==> config.mk <==
export PLATFORM = ihp-sg13g2
export DESIGN_NAME = ld_fifo_to_banks_flat
export DESIGN_NICKNAME = d
export VERILOG_FILES = /design/src/rtl/ld_fifo_to_banks_if.sv /design/src/rtl/ld_fifo_to_banks.sv /design/src/flat_wrapper.sv
export SDC_FILE = /design/constraint.sdc
export NUM_CORES = 1
export LEC_CHECK = 0
export BUFFER_PORTS_ARGS = -buffer_cell sg13g2_buf_1
export CORE_UTILIZATION = 50
export CTS_CLUSTER_DIAMETER = 100
export DETAILED_ROUTE_END_ITERATION = 10
export PLACE_DENSITY = 0.8
export SLEW_MARGIN = 10
export SYNTH_ARGS = -nofsm -noshare
export SYNTH_HDL_FRONTEND = slang
export SYNTH_SLANG_ARGS = --single-unit
==> constraint.sdc <==
create_clock -name clk -period 1.13 [get_ports clk]
set_input_delay 0.226 -clock clk [delete_from_list [all_inputs] [get_ports clk]]
set_output_delay 0.226 -clock clk [all_outputs]
set_load 0.01 [all_outputs]
==> src/rtl/ld_fifo_to_banks_if.sv <==
// Handshake and bank-write bundle between a load FIFO, the tile
// scatter block and the bank group of the convolution core.
// slave  : the scatter block itself.
// master : the surrounding environment (FIFO, controller, banks).
interface ld_fifo_to_banks_if #(
  parameter int AW       = 16,
  parameter int DW       = 32,
  parameter int BANK_NUM = 4
);
  logic                start;
  logic                done;
  logic                busy;
  logic                fifo_pop;
  logic                fifo_empty;
  logic [DW-1:0]       data_from_fifo;
  logic [BANK_NUM-1:0] bank_wena;
  logic [AW-1:0]       bank_addr;
  logic [DW-1:0]       bank_wdata;

  modport slave (
    input  start, fifo_empty, data_from_fifo,
    output done, busy, fifo_pop, bank_wena, bank_addr, bank_wdata
  );

  modport master (
    output start, fifo_empty, data_from_fifo,
    input  done, busy, fifo_pop, bank_wena, bank_addr, bank_wdata
  );
endinterface

==> src/rtl/ld_fifo_to_banks.sv <==
// Pop side of the load path: drains a load FIFO and scatters a
// channel-major tile (CH x ROW x COL words) over BANK_NUM banks.
// Channel ch -> bank ch % BANK_NUM, address (ch / BANK_NUM)*ROW*COL + pixel.
// Optional feature: define LD_FIFO_TO_BANKS_STAT_EN to add the 32-bit
// stall_cnt output (RUN cycles spent waiting on an empty FIFO).
module ld_fifo_to_banks #(
  parameter int AW       = 16,
  parameter int DW       = 32,
  parameter int CH       = 16,
  parameter int ROW      = 64,
  parameter int COL      = 16,
  parameter int BANK_NUM = 4
) (
  input  logic               clk,
  input  logic               rst,
  ld_fifo_to_banks_if.slave  bus
`ifdef LD_FIFO_TO_BANKS_STAT_EN
  ,
  output logic [31:0]        stall_cnt
`endif
);

  localparam int     RC      = ROW * COL;
  localparam int     TOTAL   = CH * RC;
  localparam longint TILE_L  = longint'(CH) * longint'(ROW) * longint'(COL);
  localparam int     PC_W    = $clog2(TOTAL + 1);
  localparam int     PIX_W   = (RC > 1) ? $clog2(RC) : 1;
  localparam int     BK_W    = (BANK_NUM > 1) ? $clog2(BANK_NUM) : 1;

  localparam logic [PC_W-1:0]  TOTAL_C  = PC_W'(TOTAL);
  localparam logic [PC_W-1:0]  POP_LAST = PC_W'(TOTAL - 1);
  localparam logic [PIX_W-1:0] PIX_LAST = PIX_W'(RC - 1);
  localparam logic [BK_W-1:0]  BK_LAST  = BK_W'(BANK_NUM - 1);
  localparam logic [AW-1:0]    BASE_INC = AW'(RC);

  // Every bank must be able to address its share of the tile.
  if ((TILE_L / BANK_NUM) > (longint'(1) << AW)) begin : g_aw_too_small
    $error("ld_fifo_to_banks: CH*ROW*COL/BANK_NUM exceeds 2^AW");
  end
  if ((CH % BANK_NUM) != 0) begin : g_ch_not_multiple
    $error("ld_fifo_to_banks: CH must be a multiple of BANK_NUM");
  end

  typedef enum logic [1:0] {IDLE, RUN, DRAIN, DONE} state_t;

  state_t            state_q, state_d;
  logic              pop;
  logic              start_acc;
  logic [PC_W-1:0]   pop_cnt;
  logic              vld_p0;
  logic [PIX_W-1:0]  pix_cnt;
  logic [BK_W-1:0]   bank_sel;
  logic [AW-1:0]     base;
  logic [BANK_NUM-1:0] wena_p1;
  logic [AW-1:0]       addr_p1;
  logic [DW-1:0]       wdata_p1;

  function automatic logic [BANK_NUM-1:0] onehot(input logic [BK_W-1:0] sel);
    onehot      = '0;
    onehot[sel] = 1'b1;
  endfunction

  assign start_acc = (state_q == IDLE) && bus.start;

  // FSM state register.
  always_ff @(posedge clk or negedge rst) begin
    if (!rst) state_q <= IDLE;
    else      state_q <= state_d;
  end

  // Next state and pop request; pop reacts to fifo_empty in the same cycle.
  always_comb begin
    state_d = state_q;
    pop     = 1'b0;
    case (state_q)
      IDLE:  if (bus.start) state_d = RUN;
      RUN: begin
        pop = !bus.fifo_empty && (pop_cnt < TOTAL_C);
        if (pop && (pop_cnt == POP_LAST)) state_d = DRAIN;
      end
      // The last word returns in the first DRAIN cycle; once it is gone
      // from the read stage, the final bank write is on the outputs.
      DRAIN: if (!vld_p0) state_d = DONE;
      DONE:  state_d = IDLE;
      default: state_d = IDLE;
    endcase
  end

  assign bus.fifo_pop   = pop;
  assign bus.busy       = (state_q != IDLE);
  assign bus.done       = (state_q == DONE);
  assign bus.bank_wena  = wena_p1;
  assign bus.bank_addr  = addr_p1;
  assign bus.bank_wdata = wdata_p1;

  // Pop counter: number of words requested from the FIFO in this tile.
  always_ff @(posedge clk or negedge rst) begin
    if (!rst)           pop_cnt <= '0;
    else if (start_acc) pop_cnt <= '0;
    else if (pop)       pop_cnt <= pop_cnt + 1'b1;
  end

  // ---- stage p0: FIFO read data valid one cycle after the pop ----
  always_ff @(posedge clk or negedge rst) begin
    if (!rst) vld_p0 <= 1'b0;
    else      vld_p0 <= pop;
  end

  // Scatter counters: pixel, then bank, then per-bank channel base.
  always_ff @(posedge clk or negedge rst) begin
    if (!rst) begin
      pix_cnt  <= '0;
      bank_sel <= '0;
      base     <= '0;
    end else if (start_acc) begin
      pix_cnt  <= '0;
      bank_sel <= '0;
      base     <= '0;
    end else if (vld_p0) begin
      if (pix_cnt == PIX_LAST) begin
        pix_cnt <= '0;
        if (bank_sel == BK_LAST) begin
          bank_sel <= '0;
          base     <= base + BASE_INC;
        end else begin
          bank_sel <= bank_sel + 1'b1;
        end
      end else begin
        pix_cnt <= pix_cnt + 1'b1;
      end
    end
  end

  // ---- stage p1: registered bank write, idle cycles give wena = 0 ----
  always_ff @(posedge clk or negedge rst) begin
    if (!rst) begin
      wena_p1  <= '0;
      addr_p1  <= '0;
      wdata_p1 <= '0;
    end else if (vld_p0) begin
      wena_p1  <= onehot(bank_sel);
      addr_p1  <= base + AW'(pix_cnt);
      wdata_p1 <= bus.data_from_fifo;
    end else begin
      wena_p1  <= '0;
    end
  end

`ifdef LD_FIFO_TO_BANKS_STAT_EN
  // Stall statistics: RUN cycles with pops outstanding but an empty FIFO.
  always_ff @(posedge clk or negedge rst) begin
    if (!rst)
      stall_cnt <= '0;
    else if (start_acc)
      stall_cnt <= '0;
    else if ((state_q == RUN) && bus.fifo_empty && (pop_cnt < TOTAL_C))
      stall_cnt <= stall_cnt + 32'd1;
  end
`endif

endmodule

==> src/flat_wrapper.sv <==
// flat-port wrapper written by rule: the top's interface ports become plain ports
module ld_fifo_to_banks_flat 
#(
  parameter int AW       = 16,
  parameter int DW       = 32,
  parameter int CH       = 16,
  parameter int ROW      = 64,
  parameter int COL      = 16,
  parameter int BANK_NUM = 4
)
  (clk, rst, bus_start, bus_fifo_empty, bus_data_from_fifo, bus_done, bus_busy, bus_fifo_pop, bus_bank_wena, bus_bank_addr, bus_bank_wdata);
  ld_fifo_to_banks_if #(.AW(AW), .DW(DW), .BANK_NUM(BANK_NUM)) bus_i ();
  input  logic clk;
  input  logic rst;
  input wire logic [$bits(bus_i.start)-1:0] bus_start;
  input wire logic [$bits(bus_i.fifo_empty)-1:0] bus_fifo_empty;
  input wire logic [$bits(bus_i.data_from_fifo)-1:0] bus_data_from_fifo;
  output wire logic [$bits(bus_i.done)-1:0] bus_done;
  output wire logic [$bits(bus_i.busy)-1:0] bus_busy;
  output wire logic [$bits(bus_i.fifo_pop)-1:0] bus_fifo_pop;
  output wire logic [$bits(bus_i.bank_wena)-1:0] bus_bank_wena;
  output wire logic [$bits(bus_i.bank_addr)-1:0] bus_bank_addr;
  output wire logic [$bits(bus_i.bank_wdata)-1:0] bus_bank_wdata;
  assign bus_i.start = bus_start;
  assign bus_i.fifo_empty = bus_fifo_empty;
  assign bus_i.data_from_fifo = bus_data_from_fifo;
  assign bus_done = bus_i.done;
  assign bus_busy = bus_i.busy;
  assign bus_fifo_pop = bus_i.fifo_pop;
  assign bus_bank_wena = bus_i.bank_wena;
  assign bus_bank_addr = bus_i.bank_addr;
  assign bus_bank_wdata = bus_i.bank_wdata;
  ld_fifo_to_banks #(.AW(AW), .DW(DW), .CH(CH), .ROW(ROW), .COL(COL), .BANK_NUM(BANK_NUM)) u_core (.clk(clk), .rst(rst), .bus(bus_i));
endmodule
==> impl_metrics.toml, run 1 <==
[outcome]
status = "complete, but fails checks"
failed_checks = "fanout limit, setup timing"

[sta]
layout_worst_path_cycle_share_pct = 101.7
slew_violations = 0
fin_skew_ps = 4.357
drv_fanout = 1
max_freq_mhz = 870.2
max-slew-margin-rel_pct = 91.23
holdWs_ps = 79.81
setup_ws_ps = -19.10
worst_pin_slew_ps = 220.0
rsz0062_at_grt = "yes"
post-route-min-period_ps = 1149
fin_setup_tns_ps = -44.56
finalSetupViolCount = 3
hold_violations = 0

[synth]
synth_ff_type = "dfrbpq_1"
synthXorXnorAreaFrac_pct = 4.516
yosys.area_share.simple_pct = 13.31
synth.area.mux_share_pct = 14.01
postSynthNetCount = 330
yosysSeqAreaShare_pct = 63.87
synthTopCellsByArea = "dfrbpq_1 (64%), mux2_1 (14%), nor2_1 (3.3%)"
synth_comb_area_leader = "multiplexers"
syn_area_um2 = 6750
synth_top_area_share_pct = 63.87
synth_cells = 294
synth_compound_area_share_pct = 2.339
yosysTopAreaCell = "dfrbpq_1"
ys_types = 28
ys_seq_elements = 88
synth_area_per_cell_um2 = 22.96
ys_warn_count = 1

[die]
initial_core_util_pct = 51.45
ios = 91
row_count = 30
fp.dieW_um = 151.2
core_area_um2 = 13120
die_y_um = 151.2
taps = 0
die_area_um2 = 22860

[clock_network]
clock_path_buffers = 2
htreeDepth = 4
cts-buffers-inserted = 17
clkSinkCount = 88
clk_pin_slew_worst_paths_ps = 40
cts_tree = "done"
postCtsHoldBufs = 0
root_buffer = "buf_4"
clock_latency_ps = 330

[global_routing]
grt_max_degree = 17
antenna_found_initial = 0
grt_first_pass_wirelength_um = 17840
grt_pass1_vias = 2792
grt_overflow = 0
grt_use_total_pct = 6.933

[place]
finalWeightedCongestion = 0.4745
port_buffers = 90
place_area_um2 = 7787
dp_hpwl_um = 8732

[setup_path]
worstReg2RegStart = "u_core.pop_cnt[2]$_DFFE_PN0P_"
r2r_cells = 5
r2r_slack_ps = -20
critPathBufInv = 1
slowest_delay_ps = 230
critPathCaptureType = "flop"
crit_path_start_kind = "flop"
required_ps = 1340
r2r_end = "u_core.pop_cnt[12]$_DFFE_PN0P_"
worst-path-max-fanout = 4
cp_top_family = "simple AND/OR/NAND/NOR gates"
cp.arrival_ps = 1360
criticalPathCategory = "flop to flop"
cp_slowest_cell = "and4_1"
crit_chain = "and4_1 > nand3_1 > buf_1 > nor3_2 > mux2_1"

[pwr]
ir_drop_uv = 12370
swShare_pct = 18.44
switching_power_mw = 1.494
seqPwrFrac_pct = 63.6
pwr-share-comb_pct = 13.6
p_leak_nw = 353.8
cellPowerDensity_nw_per_um2 = 966.5
clockPowerShare_pct = 22.8
p_int_mw = 6.606
totalPowerFinal_mw = 8.100

[job]
maxCapViolations = 0

[route]
drt-wirelength-per-cell_um = 24.70
vias = 2627
detail_route.wirelength_um = 11410
vias_per_cell = 5.686
firstDrtPassIters = 4
drt_iter0_markers = 141
drc_errors = 0
ant_nets = 0

[layout]
syn2layout_area_growth_pct = 24.17
fin_nets = 492
drive_gt1_share_pct = 10.82
n_fill_cell = 611
fin_area_um2 = 8381
n_antenna_cell = 0

[min_path]
hold-path-endpoint = "u_core.bus.bank_wdata[29]$_DFFE_PN0P_"
hold_class = "input port to flop"
hold_path.startpoint = "bus_data_from_fifo[29]"
hold_path_depth = 2
[synth_stat cells (2+ instances only)]
| cell | instances |
|---|---|
| xor2_1 | 8 |
| nand3_1 | 7 |
| inv_1 | 9 |
| dfrbpq_1 | 88 |
| nand2b_1 | 2 |
| nand2_1 | 9 |
| nor2b_1 | 5 |
| buf_2 | 2 |
| buf_1 | 9 |
| or3_1 | 6 |
| xnor2_1 | 13 |
| nor2_1 | 31 |
| and2_1 | 5 |
| a21oi_1 | 7 |
| nor3_1 | 7 |
| nand4_1 | 11 |
| mux2_1 | 51 |
| o21ai_1 | 9 |
| nor4_1 | 3 |
| and4_1 | 4 |
[through the flow]
stage | worst slack (ps) | util, % | cells
floorplan | 87.41 | - | 294
global route | -102.2 | 63.89 | 462
CTS | -38.65 | 63.31 | 456
detailed placement | 61.47 | 59.36 | 427
global placement | 96.46 | 59.36 | 427
finish | -19.10 | 63.89 | 462
[layout by cell type (no fill, tap or decap), drive strengths merged]
cell / count
buf: 171
dfrbpq: 88
mux2: 52
nor2: 32
inv: 17
xnor2: 13
nand4: 11
nand2: 9
o21ai: 9
xor2: 8
a21oi: 7
nand3: 7
nor3: 7
or3: 6
nor2b: 6
and2: 5
and4: 4
nor4: 4
nand2b: 2
and3: 1
or4: 1
nand3b: 1
a21o: 1
[state kept, by name, indices dropped and copies added, names as in the netlist, 2 cells and up]
name and flops:
u_core.bus.bank_wena 4, u_core.bank_sel 2, u_core.pop_cnt 15, u_core.bus.bank_wdata 32, u_core.bus.bank_addr 16, u_core.pix_cnt 10
u_core.base 6, u_core.state_q 2
[worst max-delay path by stage]
stage	startpoint	cells after the start	slack [ps]	end
after global placement	u_core.vld_p0$_DFF_PN0_	5	100	u_core.base[15]$_DFFE_PN0P_
after detailed placement	u_core.vld_p0$_DFF_PN0_	4	60	u_core.bus.bank_wdata[7]$_DFFE_PN0P_
after global routing	u_core.pop_cnt[2]$_DFFE_PN0P_	5	-100	u_core.pop_cnt[12]$_DFFE_PN0P_
after CTS	u_core.state_q[0]$_DFFE_PN0P_	4	-40	bus_fifo_pop
final	u_core.pop_cnt[2]$_DFFE_PN0P_	5	-20	u_core.pop_cnt[12]$_DFFE_PN0P_
after floorplan	u_core.state_q[0]$_DFFE_PN0P_	4	90	u_core.pop_cnt[12]$_DFFE_PN0P_
[cell families (layout without fill, tap and decap cells)]
group | Yosys count | count (layout)
buf+inv | 20 | 188
compound gates | 17 | 17
simple gates | 96 | 96
mux | 52 | 52
xor+xnor | 21 | 21
flops | 88 | 88
[layout make-up]
type | instances | area (um^2) | area share, %
Timing Repair Buffer | 154 | 1254 | 14.96
Inverter | 9 | 48.99 | 0.5845
Sequential cell | 88 | 4316 | 51.50
Clock buffer | 17 | 391.9 | 4.676
Clock inverter | 8 | 43.55 | 0.5196
Multi-Input combinational cell | 186 | 2326 | 27.75
[timing repair]
item                                    CTS  global route
cloned                                    0             0
gates resized for setup                   8             9
pin swaps                                 2             5
endpoints found under the setup margin    1            20
setup buffers                             4             6
[power by group through the flow]
stage | clock network [mW] | registers, mW | logic [mW]
floorplan | 0 | 5.27 | 0.502
global placement | 0 | 5.17 | 1.06
detailed placement | 0 | 5.20 | 1.09
CTS | 1.89 | 5.16 | 1.13
global route | 2.03 | 5.20 | 1.23
finish | 1.85 | 5.15 | 1.10
[metal layers]
layer   global-route usage [%]  part of all wire [%]  vias to the layer above  routed length [um]
Metal3                   10.80                    44                       38                5008
Metal4                 0.08122                   1.9                        0                 214
Metal5                       0                     0                        -                   0
Metal2                   17.62                    54                     1160                6188
Metal1                       -                     -                     1429                   -
Power figures use the tool's default switching activity.
==> run 2, diff against run 1 <==
==> constraint.sdc (replaced) <==
create_clock -name clk -period 1.4 [get_ports clk]
set_input_delay 0.28 -clock clk [delete_from_list [all_inputs] [get_ports clk]]
set_output_delay 0.28 -clock clk [all_outputs]
set_load 0.01 [all_outputs]
==> run 2 against run 1 <==
The flow finishes with violations (fanout limit). Via count is 4.7% lower. Routed wire length is 4.3% lower. Clock-buffer cell count unchanged. Non-clock buffer count decreased by 29. Cell area shrank 3.8%. Combinational power decreased by 29%. Total power is 20% lower. Sequential cell count stayed put. Largest power group unchanged. Highest routed layer unchanged.
==> impl_metrics.toml, run 2 (synthesized netlist as in run 1, its figures left out) <==
[clock_network]
clkSinkCount = 88
htreeDepth = 4
cts-buffers-inserted = 17
clock_latency_ps = 330
root_buffer = "buf_4"
postCtsHoldBufs = 0
clock_path_buffers = 2
clk_pin_slew_worst_paths_ps = 30
cts_tree = "done"

[sta]
max-slew-margin-rel_pct = 86.72
drv_fanout = 1
hold_violations = 0
fin_skew_ps = 5.378
layout_worst_path_cycle_share_pct = 93.27
post-route-min-period_ps = 1306
slew_violations = 0
max_freq_mhz = 765.8
worst_pin_slew_ps = 333.0
fin_setup_tns_ps = 0
rsz0062_at_grt = "no"
finalSetupViolCount = 0

[setup_path]
slowest_delay_ps = 210
crit_path_start_kind = "flop"
critPathCaptureType = "output pin"
r2r_cells = 4
r2r_end = "u_core.base[10]$_DFFE_PN0P_"
worstReg2RegStart = "u_core.pix_cnt[0]$_DFFE_PN0P_"
cp_slowest_cell = "dfrbpq_2"
cp.arrival_ps = 1030
required_ps = 1120
r2r_slack_ps = 130
criticalPathCategory = "flop to output pin"
worst-path-max-fanout = 7
crit_chain = "nor2b_2 > buf_4 > and2_1 > buf_2"

[layout]
syn2layout_area_growth_pct = 19.44
n_fill_cell = 642
fin_area_um2 = 8061
final_cell_mix = "buf_1 (111), dfrbpq_1 (87), mux2_1 (51), nor2_1 (31)"
final_common_cell = "buf_1"
n_antenna_cell = 0
fin_nets = 463
drive_gt1_share_pct = 8.314
largest_reg_flops = 32

[die]
row_count = 30
die_y_um = 151.2
core_area_um2 = 13120
fp.dieW_um = 151.2
die_area_um2 = 22860
initial_core_util_pct = 51.45
ios = 91
taps = 0

[global_routing]
grt_use_total_pct = 6.684
grt_pass1_vias = 2683
grt_first_pass_wirelength_um = 17060
grt_overflow = 0
antenna_found_initial = 0
grt_max_degree = 17

[route]
drt-wirelength-per-cell_um = 25.21
drt_iter0_markers = 122
ant_nets = 0
firstDrtPassIters = 4
drc_errors = 0
detail_route.wirelength_um = 10920
wl_metal3_um = 5012
vias = 2503
vias_per_cell = 5.781
wl_metal4_um = 132
wl_metal2_um = 5774

[place]
port_buffers = 90
dp_hpwl_um = 8444
finalWeightedCongestion = 0.4744
place_area_um2 = 7608

[min_path]
hold-path-endpoint = "u_core.bus.bank_wdata[29]$_DFFE_PN0P_"
hold_class = "input port to flop"
hold_path_depth = 2
hold_path.startpoint = "bus_data_from_fifo[29]"

[pwr]
p_leak_nw = 364.6
ir_drop_uv = 12500
cellPowerDensity_nw_per_um2 = 802.8
totalPowerFinal_mw = 6.472

[outcome]
failed_checks = "fanout limit"
status = "complete, but fails checks"

[job]
maxCapViolations = 0
## run 2: cell types whose count changed in the layout (fill, tap and decap cells not counted), sizes merged
cell | before | now
buf | 171 | 142
## run 2: cell type report
cell class | count | area (um^2) | share of cell area, %
inverters | 9 | 48.99 | 0.6077
repair buffers | 125 | 958.0 | 11.88
clock inverters | 8 | 43.55 | 0.5402
flip-flops and latches | 88 | 4313 | 53.50
clock buffers | 17 | 391.9 | 4.862
multi-input cells | 186 | 2306 | 28.61
## run 2: critical path, delay by kind of cell, from the launching register on
family / cells / cell delay (ps)
buffers and inverters: 2 / 230
flip-flops: 1 / 210
AND/OR/NAND/NOR: 2 / 260
## run 2: how the worst max path moves through the flow
stage          cells after the start                               endpoint  slack, ps                     startpoint
2_1_floorplan                      4         u_core.pop_cnt[12]$_DFFE_PN0P_        360  u_core.state_q[0]$_DFFE_PN0P_
3_3_place_gp                       4   u_core.bus.bank_addr[10]$_DFFE_PN0P_        220        u_core.vld_p0$_DFF_PN0_
3_5_place_dp                       4  u_core.bus.bank_wdata[14]$_DFFE_PN0P_        160        u_core.vld_p0$_DFF_PN0_
4_1_cts                            4                           bus_fifo_pop         30  u_core.state_q[0]$_DFFE_PN0P_
5_1_grt                            4                           bus_fifo_pop          8  u_core.state_q[0]$_DFFE_PN0P_
6_report                           4                           bus_fifo_pop         90  u_core.state_q[0]$_DFFE_PN0P_
## run 2: per-layer routing
metal	track usage, %	vias up	share of wire, %
Metal1	-	1367	-
Metal2	16.16	1112	53
Metal3	11.11	24	46
Metal4	0	0	1.2
Metal5	0	-	0
## run 2: what timing repair did
action,CTS,global route
setup buffers,0,1
resized for setup,1,3
endpoints found under the setup margin,1,1
## run 2: report_power, final
group          switching, mW  internal (mW)
Combinational          0.373          0.407
Sequential             0.203           4.00
Clock                  0.613          0.877
## run 2: per-stage QoR
stage	util, %	setup slack [ps]	hold slack, ps	instances
final	61.45	94.18	136.1	433
after global routing	61.45	7.986	111.3	433
after CTS	61.33	25.59	115.5	432
after detailed placement	57.99	156.2	284.6	407
after global placement	57.99	224.5	291.1	407
after floorplan	-	357.4	290.9	294
==> run 3, diff against run 2 <==
--- a/config.mk
+++ b/config.mk
@@ -6,7 +6,7 @@
 export NUM_CORES = 1
 export LEC_CHECK = 0
 export BUFFER_PORTS_ARGS = -buffer_cell sg13g2_buf_1
-export CORE_UTILIZATION = 50
+export CORE_UTILIZATION = 48
 export CTS_CLUSTER_DIAMETER = 100
 export DETAILED_ROUTE_END_ITERATION = 10
 export PLACE_DENSITY = 0.8
==> constraint.sdc (replaced) <==
create_clock -name clk -period 1.2 [get_ports clk]
set_input_delay 0.24 -clock clk [delete_from_list [all_inputs] [get_ports clk]]
set_output_delay 0.24 -clock clk [all_outputs]
set_load 0.01 [all_outputs]
==> run 3 against run 2 <==
The run still ends with fanout limit unresolved. Final cell count is 3.9% higher. Die area rose by 3.2%. Worst hold slack lost 46 ps. Register-to-register slack lost 100 ps. Sequential cell count unchanged. Clock-buffer cell count did not move. Worst setup slack lost 74 ps. Total power increased by 18%. Sequential power up 17%. Via count rose by 6.5%. Critical endpoint unchanged. Highest routed layer unchanged.
==> impl_metrics.toml, run 3 (synthesized netlist as in run 1, its figures left out) <==
[outcome]
status = "complete, but fails checks"
failed_checks = "fanout limit"

[sta]
post-route-min-period_ps = 1179
slew_violations = 0
layout_worst_path_cycle_share_pct = 98.28
hold_violations = 0
max-slew-margin-rel_pct = 89.73
worst_pin_slew_ps = 257.5
max_freq_mhz = 847.9
holdWs_ps = 89.78
drv_fanout = 1
rsz0062_at_grt = "yes"
fin_setup_tns_ps = 0
fin_skew_ps = 4.992
finalSetupViolCount = 0

[route]
vias = 2665
drc_errors = 0
ant_nets = 0
vias_per_cell = 5.922
drt-wirelength-per-cell_um = 26.21
detail_route.wirelength_um = 11800
drt_iter0_markers = 165
firstDrtPassIters = 4

[setup_path]
crit_path_start_kind = "flop"
required_ps = 960
critPathCaptureType = "output pin"
worst-path-max-fanout = 4
criticalPathCategory = "flop to output pin"
cp.arrival_ps = 940
r2r_slack_ps = 30

[pwr]
p_leak_nw = 403.3
ir_drop_uv = 12560
cellPowerDensity_nw_per_um2 = 917.4

[layout]
fin_nets = 480
final_cell_mix = "buf_1 (121), dfrbpq_1 (85), mux2_1 (51), nor2_1 (31), buf_8 (22)"
largest_reg_flops = 32
n_fill_cell = 678
final_core_util_pct = 59.93
n_antenna_cell = 0
syn2layout_area_growth_pct = 22.85
fin_area_um2 = 8292
final_common_cell = "buf_1"
drive_gt1_share_pct = 10.22

[clock_network]
clock_latency_ps = 340
cts-buffers-inserted = 17
htreeDepth = 4
clock_path_buffers = 2
clkSinkCount = 88
root_buffer = "buf_4"
clk_pin_slew_worst_paths_ps = 30
cts_tree = "done"

[place]
port_buffers = 90
place_area_um2 = 7689
finalWeightedCongestion = 0.5071
dp_hpwl_um = 8918

[die]
core_area_um2 = 13840
row_count = 31
ios = 91
taps = 0
die_area_um2 = 23590
die_y_um = 153.6
initial_core_util_pct = 48.78
fp.dieW_um = 153.6

[global_routing]
grt_first_pass_wirelength_um = 18550
grt_pass1_vias = 2810
antenna_found_initial = 0
grt_max_degree = 17
grt_use_total_pct = 6.966
grt_overflow = 0

[min_path]
hold_class = "input port to flop"

[job]
maxCapViolations = 0
run 3: changes by cell type in the layout (fill, tap and decap cells not counted):
cell      previous run  this run
and2_2               0         1
dfrbpq_2             1         3
buf_8               17        22
buf_1              111       121
and2_1               5         4
dfrbpq_1            87        85
buf_2               11        10
buf_4                3         6
run 3: area by class of cell:
cell class / instances / area, um^2 / share of cell area (%)
multi-input combinational: 186 / 2308 / 27.83
clock inverter: 8 / 43.55 / 0.5252
sequential: 88 / 4316 / 52.06
timing repair buffer: 142 / 1183 / 14.27
clock buffer: 17 / 391.9 / 4.726
inverter: 9 / 48.99 / 0.5908
run 3: routing by layer:
metal,track usage [%],wire (um)
Metal5,0,0
Metal4,0.1555,380
Metal3,10.87,5259
Metal2,17.67,6156
run 3: path summary, 6_finish.rpt:
path | from | to | cells past startpoint
setup reg to reg | u_core.state_q[0]$_DFFE_PN0P_ | u_core.pop_cnt[13]$_DFFE_PN0P_ | 7
setup / recovery | u_core.state_q[0]$_DFFE_PN0P_ | bus_fifo_pop | 4
hold / removal | bus_data_from_fifo[31] | u_core.bus.bank_wdata[31]$_DFFE_PN0P_ | 2
min in group asynchronous | rst | u_core.bus.bank_wdata[13]$_DFFE_PN0P_ | 1
max in group asynchronous | rst | u_core.bus.bank_addr[3]$_DFFE_PN0P_ | 3
hold reg to reg | u_core.bus.bank_addr[0]$_DFFE_PN0P_ | u_core.bus.bank_addr[0]$_DFFE_PN0P_ | 2
run 3: timing repair:
item                                   4_1_cts  5_1_grt
setup endpoints to repair                    1        9
gates resized for setup                      8        2
endpoints found under the hold margin        0        0
pin swaps                                    0        4
hold buffers                                 0        0
setup buffers                                3       10
run 3: power breakdown:
part | internal [mW] | switching, mW
Clock | 1.03 | 0.728
Combinational | 0.505 | 0.446
Sequential | 4.67 | 0.238
Total | 6.20 | 1.41
run 3: stage by stage:
stage               power [mW]  std cells  setup WS, ps
detailed placement       5.880        412         22.49
floorplan                5.436        294         157.4
finish                   7.607        450         20.59
CTS                      7.661        440         3.677
global route             7.934        450        -34.27
global placement         5.834        411         134.7
run 3: worst max-delay path: stages (launching register included):
cell      delay [ps]
dfrbpq_2         190
nor2b_2          130
buf_8             90
and2_2           120
buf_8             80
